This design was run with modified .lib files in place of the original ASAP7 PDK's. Gate delays, capacitances and power were changed (see the excerpt below), so these are not the results of the original ASAP7. The PDK's .lef, .gds and wire RC files are unchanged.

File: config.mk
export PLATFORM = asap7
export DESIGN_NAME = mem_wb_stage_flat
export DESIGN_NICKNAME = d
export VERILOG_FILES = /design/src/rtl/mem_wb_stage_if.sv /design/src/rtl/mem_wb_stage.sv /design/src/flat_wrapper.sv
export SDC_FILE = /design/constraint.sdc
export NUM_CORES = 1
export LEC_CHECK = 0
export ABC_AREA = 1
export BUFFER_PORTS_ARGS = -buffer_cell BUFx2_ASAP7_75t_R
export CORE_MARGIN = 0.75
export CORE_UTILIZATION = 35
export CORNER = TC
export DETAILED_ROUTE_END_ITERATION = 6
export PLACE_DENSITY = 0.58
export SYNTH_ARGS = -nofsm -noshare
export SYNTH_HDL_FRONTEND = slang
export SYNTH_SLANG_ARGS = --single-unit
export TC_NLDM_LIB_FILES = /design/modified/asap7sc7p5t_AO_RVT_TT_nldm_211120.lib /design/modified/asap7sc7p5t_INVBUF_RVT_TT_nldm_220122.lib /design/modified/asap7sc7p5t_OA_RVT_TT_nldm_211120.lib /design/modified/asap7sc7p5t_SIMPLE_RVT_TT_nldm_211120.lib /design/modified/asap7sc7p5t_SEQ_RVT_TT_nldm_220123.lib
File: constraint.sdc
# times in ps, capacitances in fF
create_clock -name clk -period 550 [get_ports clk]
set_input_delay 110 -clock clk [delete_from_list [all_inputs] [get_ports clk]]
set_output_delay 110 -clock clk [all_outputs]
set_load 1 [all_outputs]
File: src/rtl/mem_wb_stage_if.sv
// Data-memory request/response bus between mem_wb_stage and the data cache.
// The stage is the master; the memory answers with data_resp/data_rdata.
interface mem_wb_stage_if;
  logic        data_read;
  logic        data_write;
  logic [31:0] data_addr;
  logic [3:0]  data_mbe;
  logic [31:0] data_wdata;
  logic [31:0] data_rdata;
  logic        data_resp;

  modport master (
    output data_read, data_write, data_addr,
    output data_mbe, data_wdata,
    input  data_rdata, data_resp
  );

  modport slave (
    input  data_read, data_write, data_addr,
    input  data_mbe, data_wdata,
    output data_rdata, data_resp
  );
endinterface

File: src/rtl/mem_wb_stage.sv
// Memory + writeback stage of the rv32i pipeline.
// Issues one data access at a time and produces the regfile write bus.
module mem_wb_stage #(
  parameter int unsigned TIMEOUT_CYCLES = 0
) (
  input  logic          clk,
  input  logic          rst,
  input  logic          ex_valid,
  output logic          ex_ready,
  input  logic [2:0]    ex_funct3,
  input  logic          ex_mem_read,
  input  logic          ex_mem_write,
  input  logic          ex_load_regfile,
  input  logic [4:0]    ex_rd,
  input  logic [2:0]    ex_wb_sel,
  input  logic [31:0]   ex_alu_out,
  input  logic          ex_br_en,
  input  logic [31:0]   ex_u_imm,
  input  logic [31:0]   ex_pc,
  input  logic [31:0]   ex_rs2_out,
  mem_wb_stage_if.master dmem,
  output logic [4:0]    rd_wb,
  output logic          load_regfile_wb,
  output logic [31:0]   regfilemux_out_wb,
  output logic          misalign_err,
  output logic          timeout_err
);

  typedef enum logic {IDLE, MEM} state_e;

  typedef struct packed {
    logic [2:0] funct3;
    logic       is_load;
    logic       lrf;
    logic [4:0] rd;
    logic [1:0] off;
  } mem_req_t;

  state_e      state_q, state_d;
  mem_req_t    req_q, req_d;
  logic [31:0] cnt_q, cnt_d;
  logic        rd_q, rd_d, wr_q, wr_d;
  logic [31:0] addr_q, addr_d;
  logic [3:0]  mbe_q, mbe_d;
  logic [31:0] wdat_q, wdat_d;
  logic [4:0]  rdwb_q, rdwb_d;
  logic        lrf_q, lrf_d;
  logic [31:0] wbv_q, wbv_d;
  logic        mis_q, mis_d;
  logic        tmo_q, tmo_d;

  logic        is_mem, misal;
  logic [31:0] wb_val, ld_sh, ld_val;
  logic [3:0]  st_mbe;
  logic [31:0] st_wdat;

  assign ex_ready = (state_q == IDLE);
  assign is_mem   = ex_mem_read | ex_mem_write;
  assign misal    = ((ex_funct3[1:0] == 2'b10)
                     & (ex_alu_out[1:0] != 2'b00))
                  | ((ex_funct3[1:0] == 2'b01)
                     & ex_alu_out[0]);

  always_comb begin
    wb_val = ex_alu_out;
    unique case (1'b1)
      (ex_wb_sel == 3'd1): wb_val = {31'b0, ex_br_en};
      (ex_wb_sel == 3'd2): wb_val = ex_u_imm;
      (ex_wb_sel == 3'd3): wb_val = ex_pc + 32'd4;
      default: ;
    endcase
  end

  always_comb begin
    st_mbe  = 4'b1111;
    st_wdat = ex_rs2_out;
    unique case (ex_funct3[1:0])
      2'b00: begin
        st_mbe  = 4'b0001 << ex_alu_out[1:0];
        st_wdat = {4{ex_rs2_out[7:0]}};
      end
      2'b01: begin
        st_mbe  = 4'b0011 << ex_alu_out[1:0];
        st_wdat = {2{ex_rs2_out[15:0]}};
      end
      default: ;
    endcase
  end

  assign ld_sh = dmem.data_rdata >> {req_q.off, 3'b000};

  always_comb begin
    ld_val = ld_sh;
    unique case (req_q.funct3)
      3'b000: ld_val = {{24{ld_sh[7]}}, ld_sh[7:0]};
      3'b001: ld_val = {{16{ld_sh[15]}}, ld_sh[15:0]};
      3'b100: ld_val = {24'b0, ld_sh[7:0]};
      3'b101: ld_val = {16'b0, ld_sh[15:0]};
      default: ;
    endcase
  end

  always_comb begin
    state_d = state_q;
    req_d   = req_q;
    cnt_d   = cnt_q;
    rd_d    = rd_q;
    wr_d    = wr_q;
    addr_d  = addr_q;
    mbe_d   = mbe_q;
    wdat_d  = wdat_q;
    rdwb_d  = rdwb_q;
    wbv_d   = wbv_q;
    lrf_d   = 1'b0;
    mis_d   = 1'b0;
    tmo_d   = 1'b0;
    unique case (state_q)
      IDLE: begin
        if (ex_valid) begin
          if (!is_mem) begin
            rdwb_d = ex_rd;
            wbv_d  = wb_val;
            lrf_d  = ex_load_regfile & (ex_rd != 5'd0);
          end else if (misal) begin
            mis_d = 1'b1;
          end else begin
            state_d        = MEM;
            req_d.funct3   = ex_funct3;
            req_d.is_load  = ex_mem_read;
            req_d.lrf      = ex_load_regfile;
            req_d.rd       = ex_rd;
            req_d.off      = ex_alu_out[1:0];
            cnt_d          = 32'd0;
            rd_d           = ex_mem_read;
            wr_d           = ex_mem_write & ~ex_mem_read;
            addr_d         = {ex_alu_out[31:2], 2'b00};
            mbe_d          = ex_mem_read ? 4'b1111 : st_mbe;
            wdat_d         = st_wdat;
          end
        end
      end
      MEM: begin
        if (dmem.data_resp) begin
          state_d = IDLE;
          rd_d    = 1'b0;
          wr_d    = 1'b0;
          if (req_q.is_load) begin
            rdwb_d = req_q.rd;
            wbv_d  = ld_val;
            lrf_d  = req_q.lrf & (req_q.rd != 5'd0);
          end
        end else if ((TIMEOUT_CYCLES != 0)
                     && (cnt_q == TIMEOUT_CYCLES - 1)) begin
          state_d = IDLE;
          rd_d    = 1'b0;
          wr_d    = 1'b0;
          tmo_d   = 1'b1;
        end else begin
          cnt_d = cnt_q + 32'd1;
        end
      end
      default: state_d = IDLE;
    endcase
  end

  always_ff @(posedge clk) begin
    if (rst) begin
      state_q <= IDLE;
      req_q   <= '0;
      cnt_q   <= '0;
      rd_q    <= 1'b0;
      wr_q    <= 1'b0;
      addr_q  <= '0;
      mbe_q   <= '0;
      wdat_q  <= '0;
      rdwb_q  <= '0;
      lrf_q   <= 1'b0;
      wbv_q   <= '0;
      mis_q   <= 1'b0;
      tmo_q   <= 1'b0;
    end else begin
      state_q <= state_d;
      req_q   <= req_d;
      cnt_q   <= cnt_d;
      rd_q    <= rd_d;
      wr_q    <= wr_d;
      addr_q  <= addr_d;
      mbe_q   <= mbe_d;
      wdat_q  <= wdat_d;
      rdwb_q  <= rdwb_d;
      lrf_q   <= lrf_d;
      wbv_q   <= wbv_d;
      mis_q   <= mis_d;
      tmo_q   <= tmo_d;
    end
  end

  assign dmem.data_read     = rd_q;
  assign dmem.data_write    = wr_q;
  assign dmem.data_addr     = addr_q;
  assign dmem.data_mbe      = mbe_q;
  assign dmem.data_wdata    = wdat_q;
  assign rd_wb              = rdwb_q;
  assign load_regfile_wb    = lrf_q;
  assign regfilemux_out_wb  = wbv_q;
  assign misalign_err       = mis_q;
  assign timeout_err        = tmo_q;

endmodule

File: src/flat_wrapper.sv
// flat-port wrapper written by rule: the top's interface ports become plain ports
module mem_wb_stage_flat 
#(
  parameter int unsigned TIMEOUT_CYCLES = 0
)
  (clk, rst, ex_valid, ex_ready, ex_funct3, ex_mem_read, ex_mem_write, ex_load_regfile, ex_rd, ex_wb_sel, ex_alu_out, ex_br_en, ex_u_imm, ex_pc, ex_rs2_out, rd_wb, load_regfile_wb, regfilemux_out_wb, misalign_err, timeout_err, dmem_data_read, dmem_data_write, dmem_data_addr, dmem_data_mbe, dmem_data_wdata, dmem_data_rdata, dmem_data_resp);
  mem_wb_stage_if dmem_i ();
  input  logic clk;
  input  logic rst;
  input  logic ex_valid;
  output logic ex_ready;
  input  logic [2:0] ex_funct3;
  input  logic ex_mem_read;
  input  logic ex_mem_write;
  input  logic ex_load_regfile;
  input  logic [4:0] ex_rd;
  input  logic [2:0] ex_wb_sel;
  input  logic [31:0] ex_alu_out;
  input  logic ex_br_en;
  input  logic [31:0] ex_u_imm;
  input  logic [31:0] ex_pc;
  input  logic [31:0] ex_rs2_out;
  output logic [4:0] rd_wb;
  output logic load_regfile_wb;
  output logic [31:0] regfilemux_out_wb;
  output logic misalign_err;
  output logic timeout_err;
  output wire logic [$bits(dmem_i.data_read)-1:0] dmem_data_read;
  output wire logic [$bits(dmem_i.data_write)-1:0] dmem_data_write;
  output wire logic [$bits(dmem_i.data_addr)-1:0] dmem_data_addr;
  output wire logic [$bits(dmem_i.data_mbe)-1:0] dmem_data_mbe;
  output wire logic [$bits(dmem_i.data_wdata)-1:0] dmem_data_wdata;
  input wire logic [$bits(dmem_i.data_rdata)-1:0] dmem_data_rdata;
  input wire logic [$bits(dmem_i.data_resp)-1:0] dmem_data_resp;
  assign dmem_data_read = dmem_i.data_read;
  assign dmem_data_write = dmem_i.data_write;
  assign dmem_data_addr = dmem_i.data_addr;
  assign dmem_data_mbe = dmem_i.data_mbe;
  assign dmem_data_wdata = dmem_i.data_wdata;
  assign dmem_i.data_rdata = dmem_data_rdata;
  assign dmem_i.data_resp = dmem_data_resp;
  mem_wb_stage #(.TIMEOUT_CYCLES(TIMEOUT_CYCLES)) u_core (.clk(clk), .rst(rst), .ex_valid(ex_valid), .ex_ready(ex_ready), .ex_funct3(ex_funct3), .ex_mem_read(ex_mem_read), .ex_mem_write(ex_mem_write), .ex_load_regfile(ex_load_regfile), .ex_rd(ex_rd), .ex_wb_sel(ex_wb_sel), .ex_alu_out(ex_alu_out), .ex_br_en(ex_br_en), .ex_u_imm(ex_u_imm), .ex_pc(ex_pc), .ex_rs2_out(ex_rs2_out), .dmem(dmem_i), .rd_wb(rd_wb), .load_regfile_wb(load_regfile_wb), .regfilemux_out_wb(regfilemux_out_wb), .misalign_err(misalign_err), .timeout_err(timeout_err));
endmodule
File: asap7_excerpts/config.mk
# Excerpt of asap7/config.mk
# A value set with ?= is a default, which the design's own settings replace.
export DONT_USE_CELLS          = *x1p*_ASAP7* *xp*_ASAP7*
export DONT_USE_CELLS          += SDF* ICG*
export IO_PLACER_H             ?= M4
export IO_PLACER_V             ?= M5
export MIN_ROUTING_LAYER       ?= M2
export MIN_CLK_ROUTING_LAYER   ?= M4
export MAX_ROUTING_LAYER       ?= M7
File: asap7_excerpts/tech.lef
# Excerpt of asap7/lef/asap7_tech_1x_201209.lef
LAYER M1
  TYPE ROUTING ;
  DIRECTION VERTICAL ;
  PITCH 0.036 ;
  WIDTH 0.018 ;
END M1
LAYER M2
  TYPE ROUTING ;
  DIRECTION HORIZONTAL ;
  WIDTH 0.018 ;
  PITCH 0.045 0.036 ;
END M2
LAYER M3
  TYPE ROUTING ;
  DIRECTION VERTICAL ;
  PITCH 0.036 ;
  WIDTH 0.018 ;
END M3
LAYER M4
  TYPE ROUTING ;
  DIRECTION HORIZONTAL ;
  PITCH 0.048 ;
  WIDTH 0.024 ;
END M4
LAYER M5
  TYPE ROUTING ;
  DIRECTION VERTICAL ;
  PITCH 0.048 ;
  WIDTH 0.024 ;
END M5
LAYER M6
  TYPE ROUTING ;
  DIRECTION HORIZONTAL ;
  PITCH 0.064 ;
  WIDTH 0.032 ;
END M6
LAYER M7
  TYPE ROUTING ;
  DIRECTION VERTICAL ;
  PITCH 0.064 ;
  WIDTH 0.032 ;
  TYPE ROUTING ;
  DIRECTION VERTICAL ;
END M7
# Excerpt of asap7/lef/asap7sc7p5t_28_R_1x_220121a.lef
SITE asap7sc7p5t
  CLASS CORE ;
  SIZE 0.054 BY 0.270 ;
END asap7sc7p5t
File: asap7_excerpts/setRC.tcl
# Excerpt of asap7/setRC.tcl
# Resistance in kohm and capacitance in fF, per um of wire. Final timing uses extracted values instead.
set_layer_rc -layer M2 -resistance 4.62311E-02 -capacitance 1.84542E-01
set_layer_rc -layer M3 -resistance 3.63251E-02 -capacitance 1.53955E-01
set_layer_rc -layer M4 -resistance 2.03083E-02 -capacitance 1.89434E-01
set_layer_rc -layer M5 -resistance 1.93005E-02 -capacitance 1.71593E-01
set_layer_rc -layer M6 -resistance 1.18619E-02 -capacitance 1.76146E-01
set_layer_rc -layer M7 -resistance 1.25311E-02 -capacitance 1.47030E-01
set_wire_rc -signal -resistance 3.23151E-02 -capacitance 1.73323E-01
set_wire_rc -clock -resistance 5.13971E-02 -capacitance 1.44549E-01
File: asap7_excerpts/modified/cells.lib
/* modified .lib: these are not the original PDK's values */
/* Excerpt of the modified library that the flow read. Cells: for some kinds of gate, the type with
   the most instances after synthesis of the first run. It also covers part of the worst setup path
   after layout of the first run. Some of that path's arcs have their delay table, with only the
   index points near the path's slews and loads. The other tables are samples, cut to their first
   index points. Units and nominal conditions, the same in each file, are given once. Other cells,
   attributes and tables are omitted. */
/* /design/modified/asap7sc7p5t_AO_RVT_TT_nldm_211120.lib (modified) */
library (asap7sc7p5t_AO_RVT_TT_nldm_211120) {
  delay_model : table_lookup;
  capacitive_load_unit (1,ff);
  leakage_power_unit : "1pW";
  time_unit : "1ps";
  voltage_unit : "1V";
  nom_voltage : 0.7;
  lu_table_template (delay_template_7x7_x1) {
    variable_1 : input_net_transition;
    variable_2 : total_output_net_capacitance;
  }
  power_lut_template (power_template_7x7_x1) {
    variable_1 : input_transition_time;
    variable_2 : total_output_net_capacitance;
  }
  cell (AOI21x1_ASAP7_75t_R) {
    area : 0.11664;
    leakage_power () {
      value : 110.454;
    }
    pin (Y) {
      direction : output;
      function : "(!A1 * !B) + (!A2 * !B)";
      timing () {
        related_pin : "A1";
        timing_sense : negative_unate;
        timing_type : combinational;
        cell_rise (delay_template_7x7_x1) {
          index_1 ("5, 10, 20");
          index_2 ("0.36, 0.72");
          values ( \
            "11.5958, 13.7644", \
            "13.3658, 15.5138", \
            "16.0067, 18.5925" \
          );
        }
      }
      internal_power () {
        related_pin : "B";
        when : "(!A1 * !A2)";
        rise_power (power_template_7x7_x1) {
          index_1 ("5, 10, 20");
          index_2 ("0.36, 0.72, 1.44");
          values ( \
            "0.253657, 0.257604, 0.26242", \
            "0.247912, 0.252821, 0.257262", \
            "0.24765, 0.247589, 0.24913" \
          );
        }
      }
    }
    pin (A1) {
      direction : input;
      capacitance : 1.26827;
      rise_capacitance : 1.25267;
      fall_capacitance : 1.26827;
    }
    pin (A2) {
      direction : input;
      capacitance : 1.09815;
      rise_capacitance : 1.09815;
      fall_capacitance : 1.09721;
    }
    pin (B) {
      direction : input;
      capacitance : 1.29318;
      rise_capacitance : 1.29318;
      fall_capacitance : 1.29094;
    }
  }
}
/* /design/modified/asap7sc7p5t_INVBUF_RVT_TT_nldm_220122.lib (modified) */
library (asap7sc7p5t_INVBUF_RVT_TT_nldm_211120) {
  lu_table_template (delay_template_7x7_x1) {
    variable_1 : input_net_transition;
    variable_2 : total_output_net_capacitance;
  }
  cell (BUFx2_ASAP7_75t_R) {
    area : 0.0729;
    leakage_power () {
      value : 122.783;
    }
    pin (Y) {
      direction : output;
      function : "A";
      timing () {
        related_pin : "A";
        timing_sense : positive_unate;
        timing_type : combinational;
        cell_fall (delay_template_7x7_x1) {
          index_1 ("40, 80");
          index_2 ("1.44, 2.88");
          values ( \
            "53.2775, 58.822", \
            "68.9051, 74.8787" \
          );
        }
      }
    }
    pin (A) {
      direction : input;
      capacitance : 0.470166;
      rise_capacitance : 0.470166;
      fall_capacitance : 0.470122;
    }
  }
  cell (BUFx3_ASAP7_75t_R) {
    area : 0.08748;
    pin (Y) {
      direction : output;
      function : "A";
      timing () {
        related_pin : "A";
        timing_sense : positive_unate;
        timing_type : combinational;
        cell_fall (delay_template_7x7_x1) {
          index_1 ("40, 80");
          index_2 ("5.76, 11.52");
          values ( \
            "60.5755, 72.3629", \
            "76.3719, 88.5625" \
          );
        }
      }
    }
    pin (A) {
      direction : input;
      capacitance : 0.554039;
      rise_capacitance : 0.554039;
      fall_capacitance : 0.554018;
    }
  }
  cell (INVx1_ASAP7_75t_R) {
    area : 0.04374;
    leakage_power () {
      value : 53.7167;
    }
    pin (Y) {
      direction : output;
      function : "!A";
      timing () {
        related_pin : "A";
        timing_sense : negative_unate;
        timing_type : combinational;
        cell_rise (delay_template_7x7_x1) {
          index_1 ("5, 10, 20");
          index_2 ("0.72, 1.44, 2.88");
          values ( \
            "8.63394, 12.3016, 19.4694", \
            "10.8742, 14.5199, 21.6411", \
            "14.4915, 19.0857, 26.4558" \
          );
        }
      }
    }
    pin (A) {
      direction : input;
      capacitance : 0.638526;
      rise_capacitance : 0.638526;
      fall_capacitance : 0.638236;
    }
  }
}
/* /design/modified/asap7sc7p5t_OA_RVT_TT_nldm_211120.lib (modified) */
library (asap7sc7p5t_OA_RVT_TT_nldm_211120) {
  lu_table_template (delay_template_7x7_x1) {
    variable_1 : input_net_transition;
    variable_2 : total_output_net_capacitance;
  }
  cell (OAI21x1_ASAP7_75t_R) {
    area : 0.11664;
    leakage_power () {
      value : 92.4561;
    }
    pin (Y) {
      direction : output;
      function : "(!A1 * !A2) + (!B)";
      timing () {
        related_pin : "A1";
        timing_sense : negative_unate;
        timing_type : combinational;
        cell_rise (delay_template_7x7_x1) {
          index_1 ("5, 10, 20");
          index_2 ("0.72, 1.44");
          values ( \
            "17.0471, 21.7493", \
            "19.5502, 24.2995", \
            "24.7421, 29.7379" \
          );
        }
      }
    }
    pin (A1) {
      direction : input;
      capacitance : 0.88992;
      rise_capacitance : 0.88992;
      fall_capacitance : 0.87764;
    }
    pin (A2) {
      direction : input;
      capacitance : 0.761998;
      rise_capacitance : 0.761998;
      fall_capacitance : 0.761938;
    }
    pin (B) {
      direction : input;
      capacitance : 1.00055;
      rise_capacitance : 0.99884;
      fall_capacitance : 1.00055;
    }
  }
}
/* /design/modified/asap7sc7p5t_SIMPLE_RVT_TT_nldm_211120.lib (modified) */
library (asap7sc7p5t_SIMPLE_RVT_TT_nldm_211120) {
  lu_table_template (delay_template_7x7_x1) {
    variable_1 : input_net_transition;
    variable_2 : total_output_net_capacitance;
  }
  power_lut_template (power_template_7x7_x1) {
    variable_1 : input_transition_time;
    variable_2 : total_output_net_capacitance;
  }
  cell (AND2x2_ASAP7_75t_R) {
    area : 0.08748;
    leakage_power () {
      value : 110.842;
    }
    pin (Y) {
      direction : output;
      function : "(A * B)";
      timing () {
        related_pin : "A";
        timing_sense : positive_unate;
        timing_type : combinational;
        cell_rise (delay_template_7x7_x1) {
          index_1 ("5, 10");
          index_2 ("1.44, 2.88");
          values ( \
            "30.2173, 35.7893", \
            "32.1008, 37.6561" \
          );
        }
      }
    }
    pin (A) {
      direction : input;
      capacitance : 0.575158;
      rise_capacitance : 0.575158;
      fall_capacitance : 0.559423;
    }
    pin (B) {
      direction : input;
      capacitance : 0.626323;
      rise_capacitance : 0.62597;
      fall_capacitance : 0.626323;
    }
  }
  cell (NAND2x1_ASAP7_75t_R) {
    area : 0.08748;
    leakage_power () {
      value : 66.6019;
    }
    pin (Y) {
      direction : output;
      function : "(!A) + (!B)";
      timing () {
        related_pin : "A";
        timing_sense : negative_unate;
        timing_type : combinational;
        cell_rise (delay_template_7x7_x1) {
          index_1 ("5, 10, 20");
          index_2 ("0.72, 1.44, 2.88");
          values ( \
            "14.943, 19.2115, 27.5368", \
            "17.4132, 21.8218, 30.1193", \
            "22.681, 27.0065, 35.4069" \
          );
        }
      }
      internal_power () {
        related_pin : "B";
        rise_power (power_template_7x7_x1) {
          index_1 ("5, 10");
          index_2 ("0.72, 1.44");
          values ( \
            "0.31411, 0.326605", \
            "0.301753, 0.311542" \
          );
        }
      }
    }
    pin (A) {
      direction : input;
      capacitance : 0.821852;
      rise_capacitance : 0.821852;
      fall_capacitance : 0.791796;
    }
    pin (B) {
      direction : input;
      capacitance : 0.821975;
      rise_capacitance : 0.82074;
      fall_capacitance : 0.821975;
    }
  }
  cell (NOR2x1_ASAP7_75t_R) {
    area : 0.08748;
    leakage_power () {
      value : 59.9058;
    }
    pin (Y) {
      direction : output;
      function : "(!A * !B)";
      timing () {
        related_pin : "A";
        timing_sense : negative_unate;
        timing_type : combinational;
        cell_rise (delay_template_7x7_x1) {
          index_1 ("5, 10");
          index_2 ("0.72, 1.44");
          values ( \
            "12.06, 15.7057", \
            "14.0138, 17.6883" \
          );
        }
      }
    }
    pin (A) {
      direction : input;
      capacitance : 1.22166;
      rise_capacitance : 1.17577;
      fall_capacitance : 1.22166;
    }
    pin (B) {
      direction : input;
      capacitance : 1.24096;
      rise_capacitance : 1.24096;
      fall_capacitance : 1.23795;
    }
  }
  cell (OR3x1_ASAP7_75t_R) {
    area : 0.08748;
    leakage_power () {
      value : 60.2598;
    }
    pin (Y) {
      direction : output;
      function : "(A) + (B) + (C)";
      timing () {
        related_pin : "A";
        timing_sense : positive_unate;
        timing_type : combinational;
        cell_rise (delay_template_7x7_x1) {
          index_1 ("5, 10, 20");
          index_2 ("0.72, 1.44, 2.88");
          values ( \
            "22.4849, 27.6568, 37.4854", \
            "25.3169, 30.479, 40.3231", \
            "30.1756, 35.3502, 45.2051" \
          );
        }
      }
    }
    pin (A) {
      direction : input;
      capacitance : 0.496868;
      rise_capacitance : 0.496868;
      fall_capacitance : 0.495106;
    }
    pin (B) {
      direction : input;
      capacitance : 0.464572;
      rise_capacitance : 0.455064;
      fall_capacitance : 0.464572;
    }
    pin (C) {
      direction : input;
      capacitance : 0.464812;
      rise_capacitance : 0.454417;
      fall_capacitance : 0.464812;
    }
  }
  cell (TIELOx1_ASAP7_75t_R) {
    area : 0.04374;
    leakage_power () {
      value : 1.10925;
    }
    pin (L) {
      direction : output;
      function : "0";
    }
  }
  cell (XNOR2x2_ASAP7_75t_R) {
    area : 0.16038;
    leakage_power () {
      value : 241.268;
    }
    pin (Y) {
      direction : output;
      function : "(A * B) + (!A * !B)";
      timing () {
        related_pin : "A";
        timing_sense : positive_unate;
        timing_type : combinational;
        when : "B";
        cell_rise (delay_template_7x7_x1) {
          index_1 ("5, 10");
          index_2 ("1.44, 2.88, 5.76");
          values ( \
            "22.3441, 26.115, 32.5908", \
            "23.5222, 27.2926, 33.7697" \
          );
        }
      }
    }
    pin (A) {
      direction : input;
      capacitance : 0.904569;
      rise_capacitance : 0.900605;
      fall_capacitance : 0.904569;
    }
    pin (B) {
      direction : input;
      capacitance : 0.874524;
      rise_capacitance : 0.874524;
      fall_capacitance : 0.777266;
    }
  }
}
/* /design/modified/asap7sc7p5t_SEQ_RVT_TT_nldm_220123.lib (modified) */
library (asap7sc7p5t_SEQ_RVT_TT_nldm_220123) {
  lu_table_template (delay_template_7x7) {
    variable_1 : input_net_transition;
    variable_2 : total_output_net_capacitance;
  }
  power_lut_template (passive_power_template_7x1) {
    variable_1 : input_transition_time;
  }
  cell (DFFHQNx1_ASAP7_75t_R) {
    area : 0.2916;
    leakage_power () {
      value : 218.25;
    }
    pin (QN) {
      direction : output;
      function : "IQN";
    }
    pin (CLK) {
      direction : input;
      capacitance : 0.50322;
      rise_capacitance : 0.502935;
      fall_capacitance : 0.50322;
      internal_power () {
        when : "(!D * !QN)";
        fall_power (passive_power_template_7x1) {
          index_1 ("5, 10, 20");
          values ( \
            "0.682866, 0.678782, 0.671762" \
          );
        }
      }
    }
    pin (D) {
      direction : input;
      capacitance : 0.592351;
      rise_capacitance : 0.592351;
      fall_capacitance : 0.589048;
    }
    ff (IQN,IQNN) {
      clocked_on : "CLK";
      next_state : "!D";
    }
  }
  cell (DFFHQNx2_ASAP7_75t_R) {
    area : 0.30618;
    pin (QN) {
      direction : output;
      function : "IQN";
      timing () {
        related_pin : "CLK";
        timing_sense : non_unate;
        timing_type : rising_edge;
        cell_fall (delay_template_7x7) {
          index_1 ("10, 20, 40");
          index_2 ("5.76, 11.52");
          values ( \
            "103.793, 123.014", \
            "108.423, 127.644", \
            "116.351, 135.576" \
          );
        }
      }
    }
    pin (CLK) {
      direction : input;
      capacitance : 0.503351;
      rise_capacitance : 0.503351;
      fall_capacitance : 0.502987;
    }
    pin (D) {
      direction : input;
      capacitance : 0.592571;
      rise_capacitance : 0.592571;
      fall_capacitance : 0.589226;
    }
    ff (IQN,IQNN) {
      clocked_on : "CLK";
      next_state : "!D";
    }
  }
}
# results with the modified .lib
# ---- Yosys cells after proc, flatten, opt, wreduce, memory -nomap -nowiden
# Index checks and enable logic that the tools add are counted.
dict set report totals {
  ff_bits 120
  latch_bits 0
  mem_bits_rw 0
  rom_bits 0
  elab_cells 89
  mem_count 0
}
dict set report classes {
  add_sub_neg 1
  mul 0
  div 0
  order_cmp 0
  n_eq_ne 14
  shift 3
  muxes 35
  bitwise_logic 12
  n_reduce_logical 9
}
# operator count
set op_table {}
lappend op_table {{$mux 32} 4}
lappend op_table {{$pmux 32 s2} 2}
lappend op_table {{$pmux 32 s4} 1}
lappend op_table {{$pmux 32 s3} 1}
lappend op_table {{$add 32x3->32 const B} 1}
lappend op_table {{$shr 32x5->32} 1}
lappend op_table {{$mux 5} 4}
lappend op_table {{$mux 1} 16}
lappend op_table {{$reduce_and 4->1} 3}
lappend op_table {{$ne 2x2->1 const B} 5}
lappend op_table {{$pmux 5 s2} 1}
lappend op_table {{$reduce_bool 5->1} 2}
lappend op_table {{$pmux 1 s2} 4}
lappend op_table {{$pmux 4 s2} 1}
lappend op_table {{$eq 3x1->1 const B} 2}
lappend op_table {{$eq 3x2->1 const B} 2}
lappend op_table {{$eq 3x3->1 const B} 2}
lappend op_table {{$and 1x1->1} 5}
lappend op_table {{$not 1->1} 5}
lappend op_table {{$mux 4} 1}
lappend op_table {{$reduce_or 4->1} 1}
lappend op_table {{$shl 1x2->4 const A} 1}
lappend op_table {{$shl 2x2->4 const A} 1}
lappend op_table {{$logic_not 3->1} 1}
lappend op_table {{6 further kinds} 7}

# ---- Longest topological paths before layout
# Gate-level depths: netlist of the first run.
dict set report logic_depth {
  ltp_word 7
  depth_mapped 12
}

# ---- Worst setup path after synthesis of the first run
# Ideal clock, no wire load.
dict set report synth_timing {
  kind {input to register}
  startpoint {input port ex_funct3[0]}
  endpoint {register u_core.req_q[3] (netlist bit)}
  t_arrival_ps 435.4
  setup_slack_ps 85.3
  path_stages 9
  path_cell_list {BUFx6f > INVx2 > OA211x2 > NOR2x1 > NAND2x1 > BUFx6f > BUFx6f > AOI21x1 > OA21x2}
}
dict set report synth_via {
  elab_chain_cells 5
}
# element line_no
set synth_rtl {}
lappend synth_rtl {{from (decl)} flat_wrapper.sv:12} ;# input logic [2:0] ex_funct3;
lappend synth_rtl {{$eq 2x2->1 / $eq 2x1->1 (equally long branches)} {mem_wb_stage.sv:59, mem_wb_stage.sv:61}}
lappend synth_rtl {{$and 1x1->1 (on tied branches)} {mem_wb_stage.sv:60, mem_wb_stage.sv:62}}
lappend synth_rtl {{$or 1x1->1 (*)} mem_wb_stage.sv:61} ;# | ((ex_funct3[1:0] == 2'b01)
lappend synth_rtl {{$not 1->1 (no source line) (*)} --}
lappend synth_rtl {{$reduce_and 4->1 (no source line) (*)} --}
lappend synth_rtl {{to (signal assigned)} mem_wb_stage.sv:183} ;# req_q <= req_d;
lappend synth_rtl {{to (decl)} mem_wb_stage.sv:40} ;# mem_req_t req_q, req_d;
# Every way passes the cells marked *; elsewhere a longest branch is shown, timed or not.
# A chain may end at the register's enable or synchronous reset.

# ---- Worst setup path after layout of the first run
dict set report layout_timing {
  startpoint {register u_core.state_q}
  endpoint {output port ex_ready}
}
dict set report layout_via {
  elab_chain_cells 1
}
# element line_no
set layout_rtl {}
lappend layout_rtl {{from (decl)} mem_wb_stage.sv:39} ;# state_e state_q, state_d;
lappend layout_rtl {{from (signal assigned)} mem_wb_stage.sv:182} ;# state_q <= state_d;
lappend layout_rtl {{$not 1->1 (no source line)} --}
lappend layout_rtl {{to (decl)} flat_wrapper.sv:11} ;# output logic ex_ready;
# No other way between the ends.

# ---- Cells and area after synthesis of the first run, for the excerpt's cell types
# cell_type count total_area_um2
set synth_cell_usage {}
lappend synth_cell_usage {INVx1 207 9.054}
lappend synth_cell_usage {AOI21x1 148 17.263}
lappend synth_cell_usage {NAND2x1 141 12.335}
lappend synth_cell_usage {DFFHQNx1 120 34.992}
lappend synth_cell_usage {NOR2x1 76 6.648}
lappend synth_cell_usage {OAI21x1 40 4.666}
lappend synth_cell_usage {BUFx2 40 2.916}
lappend synth_cell_usage {OR3x1 14 1.225}
lappend synth_cell_usage {XNOR2x2 11 1.764}
lappend synth_cell_usage {AND2x2 11 0.962}
lappend synth_cell_usage {BUFx3 11 0.962}
lappend synth_cell_usage {TIELOx1 1 0.044}
lappend synth_cell_usage {{other types (28)} 289 32.193}
lappend synth_cell_usage {total 1109 125.024}

# ---- Worst setup path after layout of the first run, arc by arc
# With extracted wires. A load is pins plus wire; the timer also models wire resistance, so a delay can differ from the table's value at that load.
dict set report layout_launch {
  kind {register to output}
  launch_clock_arrival_ps 154.7
}
# cell_type pins edge_in_out wire_delay_in_ps in_slew_ps load_cap_fF cell_delay_ps t_out_ps
set layout_arcs {}
lappend layout_arcs {DFFHQNx2 CLK->QN rise->fall 0.0 29.5 5.98 112.7 267.4}
lappend layout_arcs {BUFx3 A->Y fall->fall 0.6 58.8 10.10 75.9 343.9}
lappend layout_arcs {BUFx2 A->Y fall->fall 1.4 53.4 1.35 58.1 403.5}
dict set report layout_path_end {
  t_arrival_ps 403.7
  t_required_ps 440.0
  setup_slack_ps 36.3
}

# results with the modified .lib
==> results of run 1 <==
flip-flops by register name, summed over array words and instances (netlist names):
name	cells
u_core.state_q	1
u_core.misalign_err	1
u_core.dmem.data_addr	30
u_core.dmem.data_read	1
u_core.dmem.data_mbe	4
u_core.dmem.data_write	1
u_core.regfilemux_out_wb	32
u_core.req_q	12
u_core.load_regfile_wb	1
u_core.rd_wb	5
u_core.dmem.data_wdata	32
cell families after synthesis:
kind of cell / synth area share
AOI/OAI and AO/OA: 0.362
and+or+nand+nor: 0.196
DFF: 0.280
xor gates and xnor gates: 0.0282
buffers and inverters: 0.134
other: 0.000350
worst min-delay path by stage:
stage / to / cells after the start
after detailed placement: u_core.dmem.data_wdata[29]$_SDFFE_PP0P_ / 1
after CTS: u_core.req_q[4]$_SDFFE_PP0P_ / 2
final: u_core.state_q$_SDFF_PP0_ / 3
after global routing: u_core.dmem.data_wdata[22]$_SDFFE_PP0P_ / 4
after floorplan: u_core.dmem.data_mbe[0]$_SDFFE_PP0P_ / 1
after global placement: u_core.dmem.data_mbe[0]$_SDFFE_PP0P_ / 1
metal layers:
layer,up-vias,GRT usage
M1,4202,-
M2,5563,0.251
M3,632,0.190
M6,0,0
M5,0,0.0345
M4,199,0.0368
M7,-,0
metrics by stage:
stage                     hold slack, ps  worst slack [ps]
final                               11.9              36.3
after global routing                3.79              17.3
after CTS                          0.926              27.9
after detailed placement            80.8              21.7
after global placement              80.1              24.5
after floorplan                     77.3              85.3
power groups by stage:
stage / sequential [mW] / combinational (mW) / clock (mW)
floorplan: 0.362 / 0.181 / 0
global placement: 0.366 / 0.257 / 0
detailed placement: 0.366 / 0.257 / 0
CTS: 0.352 / 0.265 / 0.412
global route: 0.354 / 0.276 / 0.423
finish: 0.352 / 0.265 / 0.409
cell usage after synthesis (all sizes together), types with 2 or more instances:
cell type | number | area [sq um]
AOI221 | 19 | 3.88
AND3 | 10 | 0.875
NOR2 | 77 | 6.79
DFFHQN | 120 | 35.0
INV | 213 | 9.51
AOI21 | 148 | 17.3
AND2 | 11 | 0.962
AO221 | 14 | 2.04
OAI21 | 40 | 4.67
XOR2 | 11 | 1.76
NOR3 | 6 | 0.962
OR2 | 2 | 0.175
XNOR2 | 11 | 1.76
BUF | 74 | 7.22
AO21 | 148 | 12.9
OA21 | 32 | 3.27
NAND3 | 4 | 0.642
AO22 | 2 | 0.262
OR3 | 14 | 1.22
NAND2 | 143 | 12.6
OA211 | 3 | 0.350
final cells by class:
class,instances,area share
clock buffer,22,0.0305
sequential,120,0.224
clock inverter,10,0.00729
tap,138,0.0258
multi-input combinational,701,0.470
inverter,213,0.0610
tie,3,0.000841
timing repair buffer,368,0.181
critical path: cells and delay by family, from the launching register on:
family / cells / cell delay (ps)
buffers and inverters: 2 / 134
flip-flops: 1 / 113
==> impl_metrics.py, run 1 <==
metrics = {
    "outcome": {
        "status": "finished, final reports clean",
    },
    "layout": {
        "regArea_sq_um": 35.0,
        "fillCellCount": 1961,
        "final_cell_mix": "BUFx2 (331), INVx1 (206), AOI21x1 (148)",
        "fin_cells": 1575,
        "multi_input_area_sq_um": 73.3,
        "drive_gt1_frac": 0.336,
        "final_core_util": 0.444,
        "layout_commonest_cell": "BUFx2",
        "nNetsFinal": 1603,
        "final_area_sq_um": 156,
        "num_antenna_cells": 0,
        "area_growth_pct": 24.8,
    },
    "cts": {
        "cts_setup_buffers": 0,
        "cts_tree": "done",
        "clockBufferDepth": 2,
        "htree_levels": 4,
        "cts-buffers-inserted": 17,
        "clock-sinks": 120,
        "clk_latency_ps": 158,
        "cts_resized": 0,
        "cts_root_buffer": "BUFx4",
        "ctsHoldBuffers": 44,
        "cts.clk_slew.worst_paths_ps": 29,
    },
    "critical_path": {
        "setup.worst_path.start": "u_core.state_q$_SDFF_PP0_",
        "crit_type": "reg2out",
        "crit_path_end_kind": "output pin",
        "crit_chain": "BUFx3 -> BUFx2",
        "ff2ff_setup_slack_ps": 61,
        "crit_path_max_incr_delay_ps": 113,
        "endpoint": "ex_ready",
        "reg2reg_from": "u_core.req_q[0]$_SDFFE_PP0P_",
        "cp.required_ps": 440,
        "startpoint_type": "register",
        "timing.rr.end": "u_core.regfilemux_out_wb[21]$_SDFFE_PP0P_",
        "cp.arrival_ps": 404,
        "worstPathMaxFanout": 13,
        "r2r_cells": 8,
        "slowest_stage": "DFFHQNx2",
    },
    "placed_design": {
        "dpl.hpwl_um": 2930,
        "io_buffers": 286,
        "gp_congestion": 0.600,
        "place_area_sq_um": 147,
        "placedCellCount": 1497,
    },
    "die": {
        "die_w_um": 20.4,
        "fp.dieArea_sq_um": 416,
        "initial_core_util": 0.356,
        "row_count": 69,
        "die_y_um": 20.4,
        "core_sq_um": 351,
        "ioPinCount": 290,
    },
    "global_routing": {
        "grt_pass1_vias": 10026,
        "grt_max_degree": 60,
        "grt_remaining_overflow": 0,
        "grt_use_total": 0.104,
        "grt_pass1_wl_um": 5310,
    },
    "timing": {
        "clock_skew_ps": 10.5,
        "rsz0062_at_grt": "no",
        "drv_slew": 0,
        "worst_slew_pin_slew_ps": 226,
        "hold_violations": 0,
        "period_share": 0.934,
        "max_freq_mhz": 1950,
        "setup_viol": 0,
        "slew_headroom": 0.294,
        "finalCriticalPeriod_ps": 514,
        "fin_setup_tns_ps": 0,
    },
    "drt": {
        "drtAntennaViolNets": 0,
        "m3_length_um": 1590,
        "routed_wl_um": 3580,
        "dr_total_vias": 10596,
        "dr.max_layer_used": "M5",
        "wl_m2_um": 1510,
        "wl_per_cell_um": 2.27,
        "drt_iter0_markers": 177,
        "wl_m4_um": 311,
        "drc": 0,
        "viasPerCell": 6.73,
        "drt_pass1_iterations": 6,
    },
    "logic_synthesis": {
        "synthCells": 1109,
        "synth_seq_cells": 120,
        "async_flop_share": 0,
        "seq_area_frac_synth": 0.280,
        "synthDistinctLibCells": 40,
        "ys.flop_type": "DFFHQNx1",
        "syn_area_per_cell_sq_um": 0.113,
        "yosysWarnings": 1,
        "syn_area_sq_um": 125,
    },
    "power_and_ir_drop": {
        "peakVddDrop_mv": 2.51,
        "switchingPower_uw": 273,
        "power.internal_uw": 752,
        "seqPwrFrac": 0.343,
        "p_leak_nw": 114,
        "power.total_mw": 1.03,
        "p_comb_frac": 0.258,
        "power_frac_clock": 0.398,
        "swShare": 0.266,
        "cellPowerDensity_nw_per_um2": 6570,
    },
    "hold_path": {
        "min_path_type": "in2reg",
        "hold_start": "dmem_data_resp",
    },
    "job": {
        "maxCapViolCount": 0,
    },
}
(Power assumes the default switching activity.)
==> run 2: changes to the inputs <==
--- a/config.mk
+++ b/config.mk
@@ -6,7 +6,7 @@
 export NUM_CORES = 1
 export LEC_CHECK = 0
 export ABC_AREA = 1
-export BUFFER_PORTS_ARGS = -buffer_cell BUFx2_ASAP7_75t_R
+export BUFFER_PORTS_ARGS = -buffer_cell BUFx4_ASAP7_75t_R
 export CORE_MARGIN = 0.75
 export CORE_UTILIZATION = 35
 export CORNER = TC
# results with the modified .lib
==> impl_metrics.py, run 2 (synthesis gave the netlist of run 1 again) <==
metrics = {
    "global_routing": {
        "grt_remaining_overflow": 0,
        "grt_pass1_wl_um": 5320,
        "grt_pass1_vias": 9946,
        "grt_max_degree": 55,
        "grt_use_total": 0.104,
    },
    "drt": {
        "wl_m4_um": 336,
        "drt_pass1_iterations": 4,
        "dr_total_vias": 10573,
        "drt_iter0_markers": 145,
        "routed_wl_um": 3590,
        "wl_m2_um": 1470,
        "viasPerCell": 6.78,
        "m3_length_um": 1590,
        "drtAntennaViolNets": 0,
        "wl_per_cell_um": 2.30,
        "drc": 0,
    },
    "critical_path": {
        "cp.required_ps": 440,
        "cp.arrival_ps": 421,
        "crit_path_end_kind": "output pin",
        "worstPathMaxFanout": 12,
        "setup.worst_path.start": "u_core.state_q$_SDFF_PP0_",
        "startpoint_type": "register",
        "reg2reg_from": "u_core.req_q[0]$_SDFFE_PP0P_",
        "crit_type": "reg2out",
        "r2r_cells": 8,
    },
    "layout": {
        "area_growth_pct": 30.3,
        "nNetsFinal": 1588,
        "layout_commonest_cell": "BUFx4",
        "final_cell_mix": "BUFx4 (286), INVx1 (206), AOI21x1 (148)",
        "num_antenna_cells": 0,
        "drive_gt1_frac": 0.329,
    },
    "die": {
        "initial_core_util": 0.356,
        "core_sq_um": 351,
        "row_count": 69,
        "die_y_um": 20.4,
        "die_w_um": 20.4,
        "ioPinCount": 290,
        "fp.dieArea_sq_um": 416,
    },
    "placed_design": {
        "io_buffers": 286,
        "dpl.hpwl_um": 2920,
        "dp_worst_setup_slack_ps": 38.6,
        "gp_congestion": 0.591,
    },
    "cts": {
        "cts-buffers-inserted": 17,
        "cts_setup_buffers": 0,
        "cts_tree": "done",
        "cts_resized": 0,
        "ctsHoldBuffers": 22,
        "clock-sinks": 120,
        "clockBufferDepth": 2,
        "cts_root_buffer": "BUFx4",
        "cts.clk_slew.worst_paths_ps": 29,
        "clk_latency_ps": 153,
        "htree_levels": 4,
    },
    "timing": {
        "rsz0062_at_grt": "no",
        "worst_slew_pin_slew_ps": 193,
        "hold_violations": 0,
        "fin_ws_ps": 18.9,
        "fin_setup_tns_ps": 0,
        "finalCriticalPeriod_ps": 531,
        "setup_viol": 0,
        "period_share": 0.966,
        "drv_slew": 0,
        "max_freq_mhz": 1880,
        "slew_headroom": 0.396,
        "clock_skew_ps": 8.44,
    },
    "job": {
        "maxCapViolCount": 0,
    },
    "power_and_ir_drop": {
        "power.total_mw": 1.04,
        "p_leak_nw": 129,
        "cellPowerDensity_nw_per_um2": 6370,
        "peakVddDrop_mv": 2.03,
    },
    "hold_path": {
        "hold_start": "ex_alu_out[20]",
        "worstHoldPathCells": 3,
        "min_path_type": "in2reg",
    },
    "outcome": {
        "status": "finished, final reports clean",
    },
}
[run 2: changes by cell type in the layout (fill, tap and decap cells not counted), sizes merged]
cell	previous run	this run
BUF	390	375
[run 2: final timing paths]
path                                                to  slack (ps)
min reg2reg    u_core.dmem.data_wdata[27]$_SDFFE_PP0P_          80
max                                           ex_ready          19
min             u_core.dmem.data_addr[20]$_SDFFE_PP0P_           8
max reg2reg  u_core.regfilemux_out_wb[21]$_SDFFE_PP0P_          59
[run 2: worst max-delay path, cell delays in order, from the launching register on]
cell	delay [ps]
DFFHQNx2	117
BUFx3	78
BUFx4	71
[run 2: layer usage]
metal / global-route usage / share of wire
M6: 0 / 0
M5: 0.0354 / 0.053
M2: 0.245 / 0.41
M3: 0.190 / 0.44
M4: 0.0413 / 0.094
M7: 0 / 0
[run 2: layout make-up]
| type | count | area [sq um] |
|---|---|---|
| clock buffers | 22 | 4.45 |
| clock inverters | 10 | 1.18 |
| fillers | 1965 | 188 |
| inverters | 213 | 9.52 |
| multi-input cells | 701 | 73.3 |
| flip-flops and latches | 120 | 35.0 |
| well taps | 138 | 4.02 |
| tie cells | 3 | 0.131 |
| repair buffers | 353 | 35.3 |
[run 2: metrics by stage]
stage	hold WS, ps	cells	util	cell area [sq um]
3_3_place_gp	79.8	1495	0.441	155
4_1_cts	0.0337	1549	0.462	162
2_1_floorplan	77.3	1111	-	125
6_report	7.67	1560	0.464	163
3_5_place_dp	80.7	1495	0.441	155
5_1_grt	0.0696	1560	0.464	163
[run 2: report_power, final]
group / leakage, nW / internal [mW] / switching (mW)
Sequential: 25.6 / 0.339 / 0.0137
Combinational: 95.7 / 0.162 / 0.133
Clock: 7.25 / 0.263 / 0.127
==> run 3: changes to the inputs <==
--- a/config.mk
+++ b/config.mk
@@ -8,10 +8,10 @@
 export ABC_AREA = 1
 export BUFFER_PORTS_ARGS = -buffer_cell BUFx4_ASAP7_75t_R
 export CORE_MARGIN = 0.75
-export CORE_UTILIZATION = 35
+export CORE_UTILIZATION = 50
 export CORNER = TC
 export DETAILED_ROUTE_END_ITERATION = 6
-export PLACE_DENSITY = 0.58
+export PLACE_DENSITY = 0.77
 export SYNTH_ARGS = -nofsm -noshare
 export SYNTH_HDL_FRONTEND = slang
 export SYNTH_SLANG_ARGS = --single-unit
# results with the modified .lib
==> impl_metrics.py, run 3 (synthesis gave the netlist of run 1 again) <==
metrics = {
    "cts": {
        "cts.clk_slew.worst_paths_ps": 31,
        "clk_latency_ps": 150,
        "htree_levels": 4,
        "clockBufferDepth": 2,
        "cts_tree": "done",
        "cts_resized": 0,
        "clock-sinks": 120,
        "cts-buffers-inserted": 17,
        "cts_root_buffer": "BUFx4",
    },
    "global_routing": {
        "grt_pass1_wl_um": 5070,
        "grt_use_total": 0.133,
        "grt_remaining_overflow": 0,
        "grt_max_degree": 56,
        "grt_pass1_vias": 9976,
    },
    "drt": {
        "drt_iter0_markers": 227,
        "wl_per_cell_um": 2.18,
        "drt_pass1_iterations": 4,
        "drc": 0,
        "dr_total_vias": 10399,
        "routed_wl_um": 3300,
        "viasPerCell": 6.87,
        "drtAntennaViolNets": 0,
    },
    "timing": {
        "fin_setup_tns_ps": 0,
        "worst_hold_slack_ps": 5.22,
        "setup_viol": 0,
        "finalCriticalPeriod_ps": 522,
        "max_freq_mhz": 1920,
        "clock_skew_ps": 7.61,
        "worst_slew_pin_slew_ps": 220,
        "rsz0062_at_grt": "no",
        "period_share": 0.948,
        "hold_violations": 0,
        "slew_headroom": 0.311,
        "drv_slew": 0,
    },
    "layout": {
        "final_cell_mix": "BUFx4 (287), INVx1 (206), AOI21x1 (148)",
        "nNetsFinal": 1563,
        "area_growth_pct": 27.9,
        "drive_gt1_frac": 0.317,
        "num_antenna_cells": 0,
        "layout_commonest_cell": "BUFx4",
    },
    "die": {
        "die_y_um": 17.3,
        "row_count": 58,
        "initial_core_util": 0.506,
        "ioPinCount": 290,
        "core_sq_um": 247,
        "fp.dieArea_sq_um": 300,
        "die_w_um": 17.3,
    },
    "power_and_ir_drop": {
        "switchingPower_uw": 269,
        "power.internal_uw": 723,
        "power_frac_clock": 0.353,
        "swShare": 0.271,
        "seqPwrFrac": 0.355,
        "peakVddDrop_mv": 3.02,
        "power.total_uw": 993,
        "p_leak_nw": 126,
        "p_comb_frac": 0.292,
        "cellPowerDensity_nw_per_um2": 6210,
    },
    "critical_path": {
        "crit_type": "reg2out",
        "cp.arrival_ps": 412,
        "cp.required_ps": 440,
        "worstPathMaxFanout": 13,
        "startpoint_type": "register",
        "crit_path_end_kind": "output pin",
    },
    "job": {
        "maxCapViolCount": 0,
    },
    "placed_design": {
        "gp_congestion": 0.598,
        "dpl.hpwl_um": 2710,
        "io_buffers": 286,
    },
    "outcome": {
        "status": "finished, final reports clean",
    },
    "hold_path": {
        "min_path_type": "in2reg",
    },
}
-- run 3: cell count changes in the layout (fill, tap and decap cells not counted) --
cell / change
INVx6: +1
INVx2: +1
INVx4: +1
INVx5: -1
BUFx4: +1
BUFx16f: -2
BUFx6f: -1
BUFx3: -1
BUFx2: -24
-- run 3: per-layer routing --
metal / wire length (um) / vias up / track usage / share of wire
M7: 0 / - / 0 / 0
M6: 0 / 0 / 0 / 0
M5: 175 / 2 / 0.0464 / 0.053
M4: 425 / 188 / 0.0570 / 0.13
M3: 1480 / 721 / 0.248 / 0.45
M2: 1220 / 5366 / 0.303 / 0.37
M1: - / 4122 / - / -
-- run 3: path summary, 6_finish.rpt --
check                                  startpoint  slack (ps)                                   endpoint  depth (start not counted)
min reg2reg  u_core.dmem.data_mbe[0]$_SDFFE_PP0P_          79       u_core.dmem.data_mbe[0]$_SDFFE_PP0P_                          1
max                     u_core.state_q$_SDFF_PP0_          28                                   ex_ready                          2
min                                 ex_alu_out[4]           5      u_core.dmem.data_addr[4]$_SDFFE_PP0P_                          3
max reg2reg          u_core.req_q[0]$_SDFFE_PP0P_          38  u_core.regfilemux_out_wb[22]$_SDFFE_PP0P_                          8
-- run 3: worst max-delay path, stage by stage (launching register included) --
cell      delay (ps)
DFFHQNx2         112
BUFx3             76
BUFx4             72
-- run 3: area by class of cell --
type / count / area (sq um)
Clock buffer: 20 / 3.76
Tap cell: 116 / 3.38
Fill cell: 1397 / 87.0
Multi-Input combinational cell: 701 / 73.3
Clock inverter: 12 / 1.34
Tie cell: 3 / 0.131
Timing Repair Buffer: 328 / 33.5
Sequential cell: 120 / 35.0
Inverter: 213 / 9.52
-- run 3: timing repair --
action | CTS | global route
hold buffers | 0 | 9
setup buffers | 0 | 0
endpoints found under the setup margin | 0 | 0
endpoints found under the hold margin | 0 | 9
-- run 3: power by group through the flow --
stage	logic [mW]	registers (mW)	clock network (mW)
6_report	0.290	0.352	0.351
5_1_grt	0.301	0.353	0.363
4_1_cts	0.289	0.352	0.353
3_5_place_dp	0.288	0.365	0
3_3_place_gp	0.287	0.365	0
2_1_floorplan	0.181	0.362	0
-- run 3: per-stage QoR --
step | cell area, sq um | cells | util | setup slack (ps)
2_1_floorplan | 125 | 1111 | - | 85.3
3_3_place_gp | 154 | 1472 | 0.624 | 34.5
3_5_place_dp | 154 | 1472 | 0.624 | 27.0
4_1_cts | 159 | 1504 | 0.645 | 24.6
5_1_grt | 160 | 1513 | 0.648 | 15.0
6_report | 160 | 1513 | 0.648 | 28.5
